**config.mk**
```make
export PLATFORM = ihp-sg13g2
export DESIGN_NAME = next_pc_predictor
export DESIGN_NICKNAME = d
export VERILOG_FILES = /design/src/rtl/next_pc_predictor_pkg.sv /design/src/rtl/next_pc_predictor_bht.sv /design/src/rtl/next_pc_predictor.sv
export SDC_FILE = /design/constraint.sdc
export NUM_CORES = 1
export LEC_CHECK = 0
export ABC_AREA = 0
export BUFFER_PORTS_ARGS = -buffer_cell sg13g2_buf_4
export CAP_MARGIN = 20
export CORE_MARGIN = 25
export CORE_UTILIZATION = 45
export CTS_CLUSTER_DIAMETER = 120
export DETAILED_ROUTE_END_ITERATION = 8
export PLACE_DENSITY = 0.68
export REMOVE_ABC_BUFFERS = 1
export SLEW_MARGIN = 5
export SYNTH_ARGS = -nofsm -noshare
export SYNTH_HDL_FRONTEND = slang
export SYNTH_SLANG_ARGS = --single-unit
```
**constraint.sdc**
```tcl
create_clock -name clock -period 2.4 [get_ports clock]
set_input_delay 0.12 -clock clock [delete_from_list [all_inputs] [get_ports clock]]
set_output_delay 0.12 -clock clock [all_outputs]
set_load 0.01 [all_outputs]
```
**src/rtl/next_pc_predictor_pkg.sv**
```systemverilog
// pred_pkg: shared constants and helpers for the next-PC predictor.
//   - RV32 opcodes the fetch-side predictor cares about
//   - FSM state encodings for next_pc_predictor
//   - imm_b / imm_j: sign-extended branch and JAL offsets (bit 0 always 0)
package pred_pkg;

  localparam logic [6:0] OPC_BRANCH = 7'b1100011;
  localparam logic [6:0] OPC_JAL    = 7'b1101111;
  localparam logic [6:0] OPC_JALR   = 7'b1100111;

  localparam logic [1:0] ST_BOOT    = 2'd0;
  localparam logic [1:0] ST_RUN     = 2'd1;
  localparam logic [1:0] ST_RECOVER = 2'd2;

  function automatic logic [31:0] imm_b(input logic [31:0] inst);
    return {{20{inst[31]}}, inst[7], inst[30:25], inst[11:8], 1'b0};
  endfunction

  function automatic logic [31:0] imm_j(input logic [31:0] inst);
    return {{12{inst[31]}}, inst[19:12], inst[20], inst[30:21], 1'b0};
  endfunction

endpackage

```
**src/rtl/next_pc_predictor_bht.sv**
```systemverilog
// bht_2bit: table of 2-bit saturating direction counters.
// Ports:
//   clock      in   rising-edge clock
//   reset      in   asynchronous, active-low; every entry returns to BHT_INIT
//   rd_idx     in   lookup index (fetch side)
//   rd_ctr     out  counter at rd_idx; reflects the value before any same-cycle update
//   upd_en     in   apply an update this cycle
//   upd_idx    in   index to update (resolve side)
//   upd_taken  in   1 = saturating increment, 0 = saturating decrement
module bht_2bit #(
  parameter int         BHT_IDX_W = 6,
  parameter logic [1:0] BHT_INIT  = 2'b01
) (
  input  logic                 clock,
  input  logic                 reset,
  input  logic [BHT_IDX_W-1:0] rd_idx,
  output logic [1:0]           rd_ctr,
  input  logic                 upd_en,
  input  logic [BHT_IDX_W-1:0] upd_idx,
  input  logic                 upd_taken
);

  localparam int N_ENT = 1 << BHT_IDX_W;

  logic [1:0] ctr [N_ENT];

  always_ff @(posedge clock or negedge reset) begin
    if (!reset) begin
      for (int i = 0; i < N_ENT; i++) ctr[i] <= BHT_INIT;
    end else if (upd_en) begin
      if (upd_taken) begin
        if (ctr[upd_idx] != 2'b11) ctr[upd_idx] <= ctr[upd_idx] + 2'b01;
      end else begin
        if (ctr[upd_idx] != 2'b00) ctr[upd_idx] <= ctr[upd_idx] - 2'b01;
      end
    end
  end

  // Read straight from the array: a same-cycle update is only visible next cycle.
  assign rd_ctr = ctr[rd_idx];

endmodule

```
**src/rtl/next_pc_predictor.sv**
```systemverilog
// next_pc_predictor: fetch-side next-PC generator with 2-bit bimodal prediction.
// Predicts B-type direction from the BHT, follows JAL statically, and redirects
// fetch (with flush) when EX reports a mispredicted control instruction.
// Optional build macro: PRED_STATS_EN adds resolved-branch / mispredict counters;
// without it stat_branches and stat_mispred are tied to 0.
// Ports:
//   clock, reset            clock and asynchronous active-low reset
//   pc, inst_code           current fetch PC and the instruction at it
//   stall                   hazard hold of fetch
//   ex_valid .. ex_pred_target  branch resolution from EX
//   next_pc, pc_write       PC register load value / enable
//   pred_taken              prediction for the current fetch
//   flush                   kill IF/ID and ID/EX
//   stat_branches, stat_mispred  statistics counters
//
// state      | meaning
// -----------+-------------------------------------------------------------
// ST_BOOT    | first cycle after reset: load PC with 0
// ST_RUN     | normal prediction
// ST_RECOVER | cycle after a redirect: flush the stale IF/ID instruction
module next_pc_predictor
  import pred_pkg::*;
#(
  parameter int         BHT_IDX_W = 6,
  parameter logic [1:0] BHT_INIT  = 2'b01
) (
  input  logic        clock,
  input  logic        reset,
  input  logic [31:0] pc,
  input  logic [31:0] inst_code,
  input  logic        stall,
  input  logic        ex_valid,
  input  logic        ex_is_branch,
  input  logic [31:0] ex_pc,
  input  logic        ex_taken,
  input  logic [31:0] ex_target,
  input  logic        ex_pred_taken,
  input  logic [31:0] ex_pred_target,
  output logic [31:0] next_pc,
  output logic        pc_write,
  output logic        pred_taken,
  output logic        flush,
  output logic [31:0] stat_branches,
  output logic [31:0] stat_mispred
);

  logic [1:0] state;
  logic [1:0] bht_ctr;
  logic       mispredict;
  logic       bht_upd;

  // Gated with reset so outputs sit at their reset values while reset is held.
  assign mispredict = reset & ex_valid &
                      (ex_taken ? (!ex_pred_taken || (ex_target != ex_pred_target))
                                : ex_pred_taken);
  assign bht_upd    = ex_valid & ex_is_branch;

  bht_2bit #(
    .BHT_IDX_W (BHT_IDX_W),
    .BHT_INIT  (BHT_INIT)
  ) u_bht (
    .clock     (clock),
    .reset     (reset),
    .rd_idx    (pc[BHT_IDX_W+1:2]),
    .rd_ctr    (bht_ctr),
    .upd_en    (bht_upd),
    .upd_idx   (ex_pc[BHT_IDX_W+1:2]),
    .upd_taken (ex_taken)
  );

  always_ff @(posedge clock or negedge reset) begin
    if (!reset)          state <= ST_BOOT;
    else if (mispredict) state <= ST_RECOVER;
    else                 state <= ST_RUN;
  end

  always_comb begin
    next_pc    = pc + 32'd4;
    pc_write   = 1'b1;
    pred_taken = 1'b0;
    if (mispredict) begin
      next_pc = ex_taken ? ex_target : ex_pc + 32'd4;
    end else if (state == ST_BOOT) begin
      next_pc = 32'd0;
    end else if (stall) begin
      next_pc  = pc;
      pc_write = 1'b0;
    end else begin
      case (inst_code[6:0])
        OPC_BRANCH: begin
          if (bht_ctr[1]) begin
            next_pc    = pc + imm_b(inst_code);
            pred_taken = 1'b1;
          end
        end
        OPC_JAL: begin
          next_pc    = pc + imm_j(inst_code);
          pred_taken = 1'b1;
        end
        // JALR target depends on a register value, so fetch falls through.
        OPC_JALR: next_pc = pc + 32'd4;
        default:  next_pc = pc + 32'd4;
      endcase
    end
  end

  assign flush = mispredict | (state == ST_RECOVER);

`ifdef PRED_STATS_EN
  logic [31:0] cnt_branches;
  logic [31:0] cnt_mispred;

  always_ff @(posedge clock or negedge reset) begin
    if (!reset) begin
      cnt_branches <= 32'd0;
      cnt_mispred  <= 32'd0;
    end else begin
      if (bht_upd)    cnt_branches <= cnt_branches + 32'd1;
      if (mispredict) cnt_mispred  <= cnt_mispred + 32'd1;
    end
  end

  assign stat_branches = cnt_branches;
  assign stat_mispred  = cnt_mispred;
`else
  assign stat_branches = 32'd0;
  assign stat_mispred  = 32'd0;
`endif

endmodule

```
==> results of run 1 <==
-- power breakdown --
part	internal [mW]	switching [mW]	total (mW)
registers	3.22	0.0980	3.32
logic	0.810	0.854	1.66
clock network	1.97	0.811	2.79
-- flip-flops by register name, summed over array words and instances (netlist names) --
name / count
state: 2
u_bht.ctr: 128
-- cell type report --
class | count | area (µm²) | area share
Inverter | 49 | 274.0 | 0.009099
Tie cell | 64 | 464.5 | 0.01543
Clock buffer | 49 | 1504 | 0.04995
Sequential cell | 130 | 6389 | 0.2122
Timing Repair Buffer | 467 | 5383 | 0.1788
Multi-Input combinational cell | 1299 | 16090 | 0.5342
Clock inverter | 2 | 10.89 | 0.0003615
-- timing repair --
action / 4_1_cts / 5_1_grt
resized for setup: 29 / 42
gates cloned: 0 / 0
setup endpoints to repair: 34 / 28
pin swaps: 16 / 43
setup buffers: 10 / 27
hold endpoints to repair: 0 / 0
-- worst paths after layout --
| kind | slack, ps | endpoint |
|---|---|---|
| hold / removal | 190 | u_bht.ctr[12] |
| min in group clock | 200 | u_bht.ctr[0] |
| setup reg to reg | 220 | u_bht.ctr[46] |
| max in group asynchronous | 1340 | u_bht.ctr[94] |
| setup / recovery | -30 | next_pc[14] |
| hold reg to reg | 310 | u_bht.ctr[0] |
-- stage by stage --
step | cells | hold WS, ps
after floorplan | 1542 | 217.0
after global placement | 1974 | 286.5
after detailed placement | 1974 | 303.5
after CTS | 2035 | 189.5
after global routing | 2060 | 195.6
final | 2060 | 190.5
-- cells by family (layout without fill, tap and decap cells) --
| logic type | after synthesis | in the layout | synth area share |
|---|---|---|---|
| muxes | 233 | 233 | 0.2107 |
| DFF | 130 | 130 | 0.2510 |
| buffers and inverters | 331 | 567 | 0.1186 |
| AOI/OAI and AO/OA | 300 | 300 | 0.1225 |
| xor gates and xnor gates | 126 | 126 | 0.07209 |
| and+or+nand+nor | 640 | 640 | 0.2248 |
| other | 1 | 64 | 0.0002861 |
-- cell usage in the layout (no fill, tap or decap), types with 6 or more instances in the layout --
| cell | n |
|---|---|
| xnor2_1 | 75 |
| nand2_1 | 168 |
| or4_1 | 6 |
| buf_8 | 52 |
| o21ai_1 | 130 |
| a21o_1 | 31 |
| xor2_1 | 51 |
| or2_1 | 15 |
| and2_1 | 53 |
| dfrbpq_2 | 11 |
| a21oi_1 | 65 |
| and4_1 | 13 |
| nand3b_1 | 9 |
| buf_4 | 209 |
| inv_1 | 49 |
| mux4_1 | 56 |
| a22oi_1 | 31 |
| tielo | 64 |
| buf_2 | 29 |
| nor2_2 | 16 |
| nor2b_1 | 14 |
| or3_1 | 6 |
| dfrbpq_1 | 119 |
| nand2b_1 | 22 |
| nand2_2 | 6 |
| nor2_1 | 108 |
| nand4_1 | 39 |
| nand3_1 | 66 |
| nor4_1 | 21 |
| buf_1 | 207 |
| mux2_1 | 177 |
| a21oi_2 | 9 |
| buf_16 | 19 |
| a221oi_1 | 34 |
| and3_1 | 17 |
| nor3_1 | 45 |
-- per-layer routing --
metal | up-vias | track usage | wire, µm
Metal1 | 6788 | - | -
Metal2 | 6908 | 0.2853 | 37980
Metal3 | 712 | 0.1725 | 31710
Metal4 | 10 | 0.006046 | 4875
Metal5 | - | 0 | 28
==> results.ini, run 1 <==
[worst_setup_path]
cp_max_fo=8
path_cells=mux4_1, mux4_1, mux4_1, buf_2, inv_1, buf_8, a21oi_1, a221oi_1, o21ai_1, a22oi_1, inv_1, buf_4
critPathKind=register to output port
reg2reg_depth=11
cp-startpoint=u_bht.ctr[37]
cp_slowest_stage_delay_ps=270
worst_setup_path_start_kind=register
cp_num_cells=12
r2r_start=u_bht.ctr[99]
cp_common_cell=mux4_1
critPathTopFamily=multiplexers
critPathArrivalTime_ps=2310
crit_path_end_kind=output port
cp.required_ps=2280
crit_buf_inv=5
critPathSlowestCell=mux4_1

[sta]
setup_tns_ps=-51.59
tightest_slew_ps=565.1
rsz0062_at_grt=true
layout_setup_ws_ps=-30.68
slew_viol_final=0
fmax_mhz=411.4
drv_fanout=1
slew_headroom=0.7746
finalHoldViolations=0
min_period_ps=2431
period_share=1.013
fin_skew_ps=10.82
setup_viol=3

[global_routing]
grt_pass1_wl_mm=106.7
gr-total-overflow=0
grt_max_degree=17
grt_pass1_vias=13740
grt_usage=0.1129
antenna_found_initial=0

[cells_and_area]
drive_gt1_frac=0.1791
antenna_cells=0
utilization=0.5430
area.growth.synth_to_final_pct=18.69
finalNetCount=2227
num-fill-cells=3072
fin_area_mm2=0.03011

[yosys]
ys.flop_type=dfrbpq_1
synth_top_cell_by_area=dfrbpq_1
synth_warnings=1
synth.most_common_cell=buf_1
synth_cells=1761
yosys-top-cells-area=dfrbpq_1 (25%), mux2_1 (13%), mux4_1 (8.4%)
yosys-top-cells-count=buf_1 (182), mux2_1 (177), nand2_1 (172), dfrbpq_1 (130), o21ai_1 (130)
synth_seq_cells=130
netlist_area_mm2=0.02537
yosysSeqAreaShare=0.2510
yosys.cell_types.count=41
yosysTopAreaCellShare=0.2510
avgSynthCellArea_um2=14.41

[worst_hold_path]
hp-class=input pin to asynchronous set/reset pin

[power]
pwr_density_cell_mw_per_mm2=258.0
finalPower_mw=7.768
leakage_nw=1791
irDropWorstVdd_uv=8779

[detailed_routing]
finalWirelength_mm=74.59
route.antenna.remaining_nets=0
drt_iter0_markers=1242
viasPerCell=6.999
first_pass_iters=5
vias=14418
wl_per_cell_um=36.21
drc_errors=0

[floorplan]
fp.dieH_um=287.4
num_rows=62
coreArea_mm2=0.05546
die_w_um=287.4
pin_count=266
start_util=0.4575
taps=0
die_area_mm2=0.08262

[placed_design]
placed_cell_area_mm2=0.02791
place_ws_ps=-392.1
finalWeightedCongestion=0.5457
io_buffers=201
dp_hpwl_mm=62.00

[clocking]
holdBufCountCts=0
cts_made_buffers=49
cts_buffer_depth=3
clock_latency_ps=370
cts_root_buffer=buf_8
cts_max_level=5
cts_tree=done
path_clk_slew_ps=20
cts.sinks=130

[status]
violations=max-fanout violations, negative setup slack
outcome=finished, violations left

[run]
max_cap_violations=0

(Power assumes the default switching activity.)
==> inputs of run 2 (changes only) <==
- PLACE_DENSITY: 0.68 -> 0.77
==> run 2 against run 1 <==
  * The flow still finishes with violations (max-fanout violations, negative setup slack)
  * Setup slack got worse by 2.6 ps
  * Global-route usage decreased by 0.16 points
  * Hold slack got worse by 26 ps
  * Critical path depth decreased by 1
  * Largest cell class unchanged
==> results.ini, run 2 (synthesized netlist as in run 1, its figures left out) <==
[status]
outcome=finished, violations left
violations=max-fanout violations, negative setup slack

[worst_setup_path]
critPathKind=register to output port
cp_max_fo=8  ; unchanged
cp.required_ps=2280  ; about the same
r2r_slack_ps=180  ; -40 ps
path_cells=mux4_1, mux4_1, mux4_1, buf_8, buf_16, buf_16, a21oi_2, o21ai_1, a221oi_1, a21o_1, buf_8
crit_path_end_kind=output port
cp_slowest_stage_delay_ps=330  ; +60 ps
cp_num_cells=11  ; -1
reg2reg_to=u_bht.ctr[105]
crit_buf_inv=4  ; -1
critPathTopFamily=multiplexers
cp_common_cell=mux4_1
reg2reg_depth=12  ; +1
r2r_start=u_bht.ctr[58]
worst_setup_path_start_kind=register
critPathSlowestCell=a221oi_1
critPathArrivalTime_ps=2310  ; about the same

[cells_and_area]
drive_gt1_frac=0.1833  ; +0.004158
instances_no_fill=2046  ; -0.68%
largest_register_ffs=128  ; unchanged
reg_top3=u_bht.ctr x128, state x2
antenna_cells=0  ; unchanged
mostFrequentLayoutCell=buf_4
final_cell_mix=buf_4 (204), buf_1 (195), mux2_1 (176), nand2_1 (164), o21ai_1 (130)
fin_area_mm2=0.03024  ; +0.43%
largest_register=u_bht.ctr
finalNetCount=2213  ; -0.63%
area.growth.synth_to_final_pct=19.20

[detailed_routing]
vias=14458  ; +0.28%
first_pass_iters=5  ; unchanged
viasPerCell=7.066  ; +0.96%
drc_errors=0  ; unchanged
drt_iter0_markers=1251  ; +0.72%
route.antenna.remaining_nets=0  ; unchanged
finalWirelength_mm=74.05  ; -0.73%
wl_per_cell_um=36.19  ; about the same

[clocking]
cts_root_buffer=buf_8
cts_max_level=5  ; unchanged
path_clk_slew_ps=20  ; about the same
cts_buffer_depth=3  ; unchanged
cts_made_buffers=49  ; unchanged
cts.sinks=130  ; unchanged
clock_latency_ps=370  ; about the same
cts_tree=done

[global_routing]
gr-total-overflow=0  ; unchanged
grt_max_degree=17  ; unchanged
antenna_found_initial=0  ; unchanged
grt_pass1_wl_mm=105.2  ; -1.3%
grt_pass1_vias=13766  ; +0.19%
grt_usage=0.1113  ; -0.001619

[sta]
slew_headroom=0.7373  ; -0.03731
layout_setup_ws_ps=-33.26  ; -2.576 ps
tightest_slew_ps=658.6  ; +93.56 ps
drv_fanout=1  ; unchanged
fmax_mhz=411.0  ; -0.11%
setup_tns_ps=-99.10  ; -47.51 ps
timing.hold.ws_ps=164.5  ; -25.97 ps
fin_skew_ps=14.14  ; +3.318 ps
slew_viol_final=0  ; unchanged
min_period_ps=2433  ; +2.575 ps
setup_viol=6  ; +3
rsz0062_at_grt=true
finalHoldViolations=0  ; unchanged
period_share=1.014  ; +0.001073

[floorplan]
coreArea_mm2=0.05546  ; unchanged
die_w_um=287.4  ; unchanged
pin_count=266  ; unchanged
die_area_mm2=0.08262  ; unchanged
fp.dieH_um=287.4  ; unchanged
num_rows=62  ; unchanged
start_util=0.4575  ; unchanged
taps=0  ; unchanged

[placed_design]
finalWeightedCongestion=0.5780  ; +5.9%
dp.cells=1965  ; -0.46%
dp_hpwl_mm=60.93  ; -1.7%
io_buffers=201  ; unchanged
placed_cell_area_mm2=0.02791  ; about the same

[power]
power_frac_seq=0.425  ; -0.002
power.internal_mw=6.026  ; +0.40%
irDropWorstVdd_uv=6323  ; -28%
finalPower_mw=7.811  ; +0.56%
clock_power_share=0.358  ; about the same
leakage_nw=1796  ; +0.25%
combPwrFrac=0.216  ; +0.002
pwr_density_cell_mw_per_mm2=258.3  ; +0.13%
power.switching_mw=1.783  ; +1.1%
switching_share=0.2282  ; +0.001250

[worst_hold_path]
whs_path_depth=3
min_to=state[1]
hp-class=input pin to register
hold_start=ex_valid

[run]
max_cap_violations=0  ; unchanged

run 2: cell types whose count changed in the layout (fill, tap and decap cells not counted), sizes merged:
cell	delta
buf	-15
dlygate4sd3	+1
run 2: what timing repair did:
item | in CTS | in global routing
setup buffers | 6 | 26
endpoints found under the setup margin | 24 | 30
pin swaps | 8 | 55
hold buffers | 1 | 0
hold endpoints to repair | 3 | 0
resized for setup | 22 | 67
run 2: layer usage:
metal | track usage | vias to the layer above | part of all wire | wire (µm)
Metal1 | - | 6773 | - | -
Metal2 | 0.2848 | 6859 | 0.51 | 37760
Metal3 | 0.1638 | 807 | 0.41 | 30240
Metal4 | 0.009798 | 19 | 0.079 | 5868
Metal5 | 0.0002511 | - | 0.0024 | 179
run 2: how the worst max path moves through the flow:
stage | start | endpoint
finish | u_bht.ctr[37] | next_pc[10]
global route | u_bht.ctr[37] | next_pc[3]
CTS | u_bht.ctr[37] | next_pc[26]
detailed placement | ex_pc[2] | u_bht.ctr[127]
global placement | ex_target[5] | next_pc[26]
floorplan | u_bht.ctr[72] | u_bht.ctr[115]
run 2: power groups by stage:
| stage | logic [mW] | registers (mW) | clock network (mW) |
|---|---|---|---|
| 2_1_floorplan | 0.795 | 3.29 | 0 |
| 3_3_place_gp | 1.53 | 3.33 | 0 |
| 3_5_place_dp | 1.56 | 3.33 | 0 |
| 4_1_cts | 1.59 | 3.32 | 2.79 |
| 5_1_grt | 1.80 | 3.34 | 2.89 |
| 6_report | 1.69 | 3.32 | 2.80 |
run 2: through the flow:
step	util	setup slack (ps)
final	0.5453	-33.26
after global placement	0.5029	-0.8282
after global routing	0.5453	-160.3
after detailed placement	0.5032	-8.674
after CTS	0.5336	-9.866
after floorplan	-	-83.06
run 2: final cells by class:
| cell class | instances | area [µm²] |
|---|---|---|
| Clock buffer | 49 | 1504 |
| Clock inverter | 2 | 10.89 |
| Fill cell | 3029 | 25220 |
| Inverter | 49 | 303.0 |
| Multi-Input combinational cell | 1299 | 16110 |
| Sequential cell | 130 | 6394 |
| Tie cell | 64 | 464.5 |
| Timing Repair Buffer | 453 | 5454 |
run 2: worst reg2reg max path, stage by stage (launching register included):
cell and delay (ps):
dfrbpq_1 180, mux4_1 250, mux4_1 210, mux2_1 160
mux2_1 160, nand2b_1 70, mux2_1 100, nand3_1 200
nor2_2 150, nand3_1 110, buf_2 150, nor2_1 150
mux2_1 220
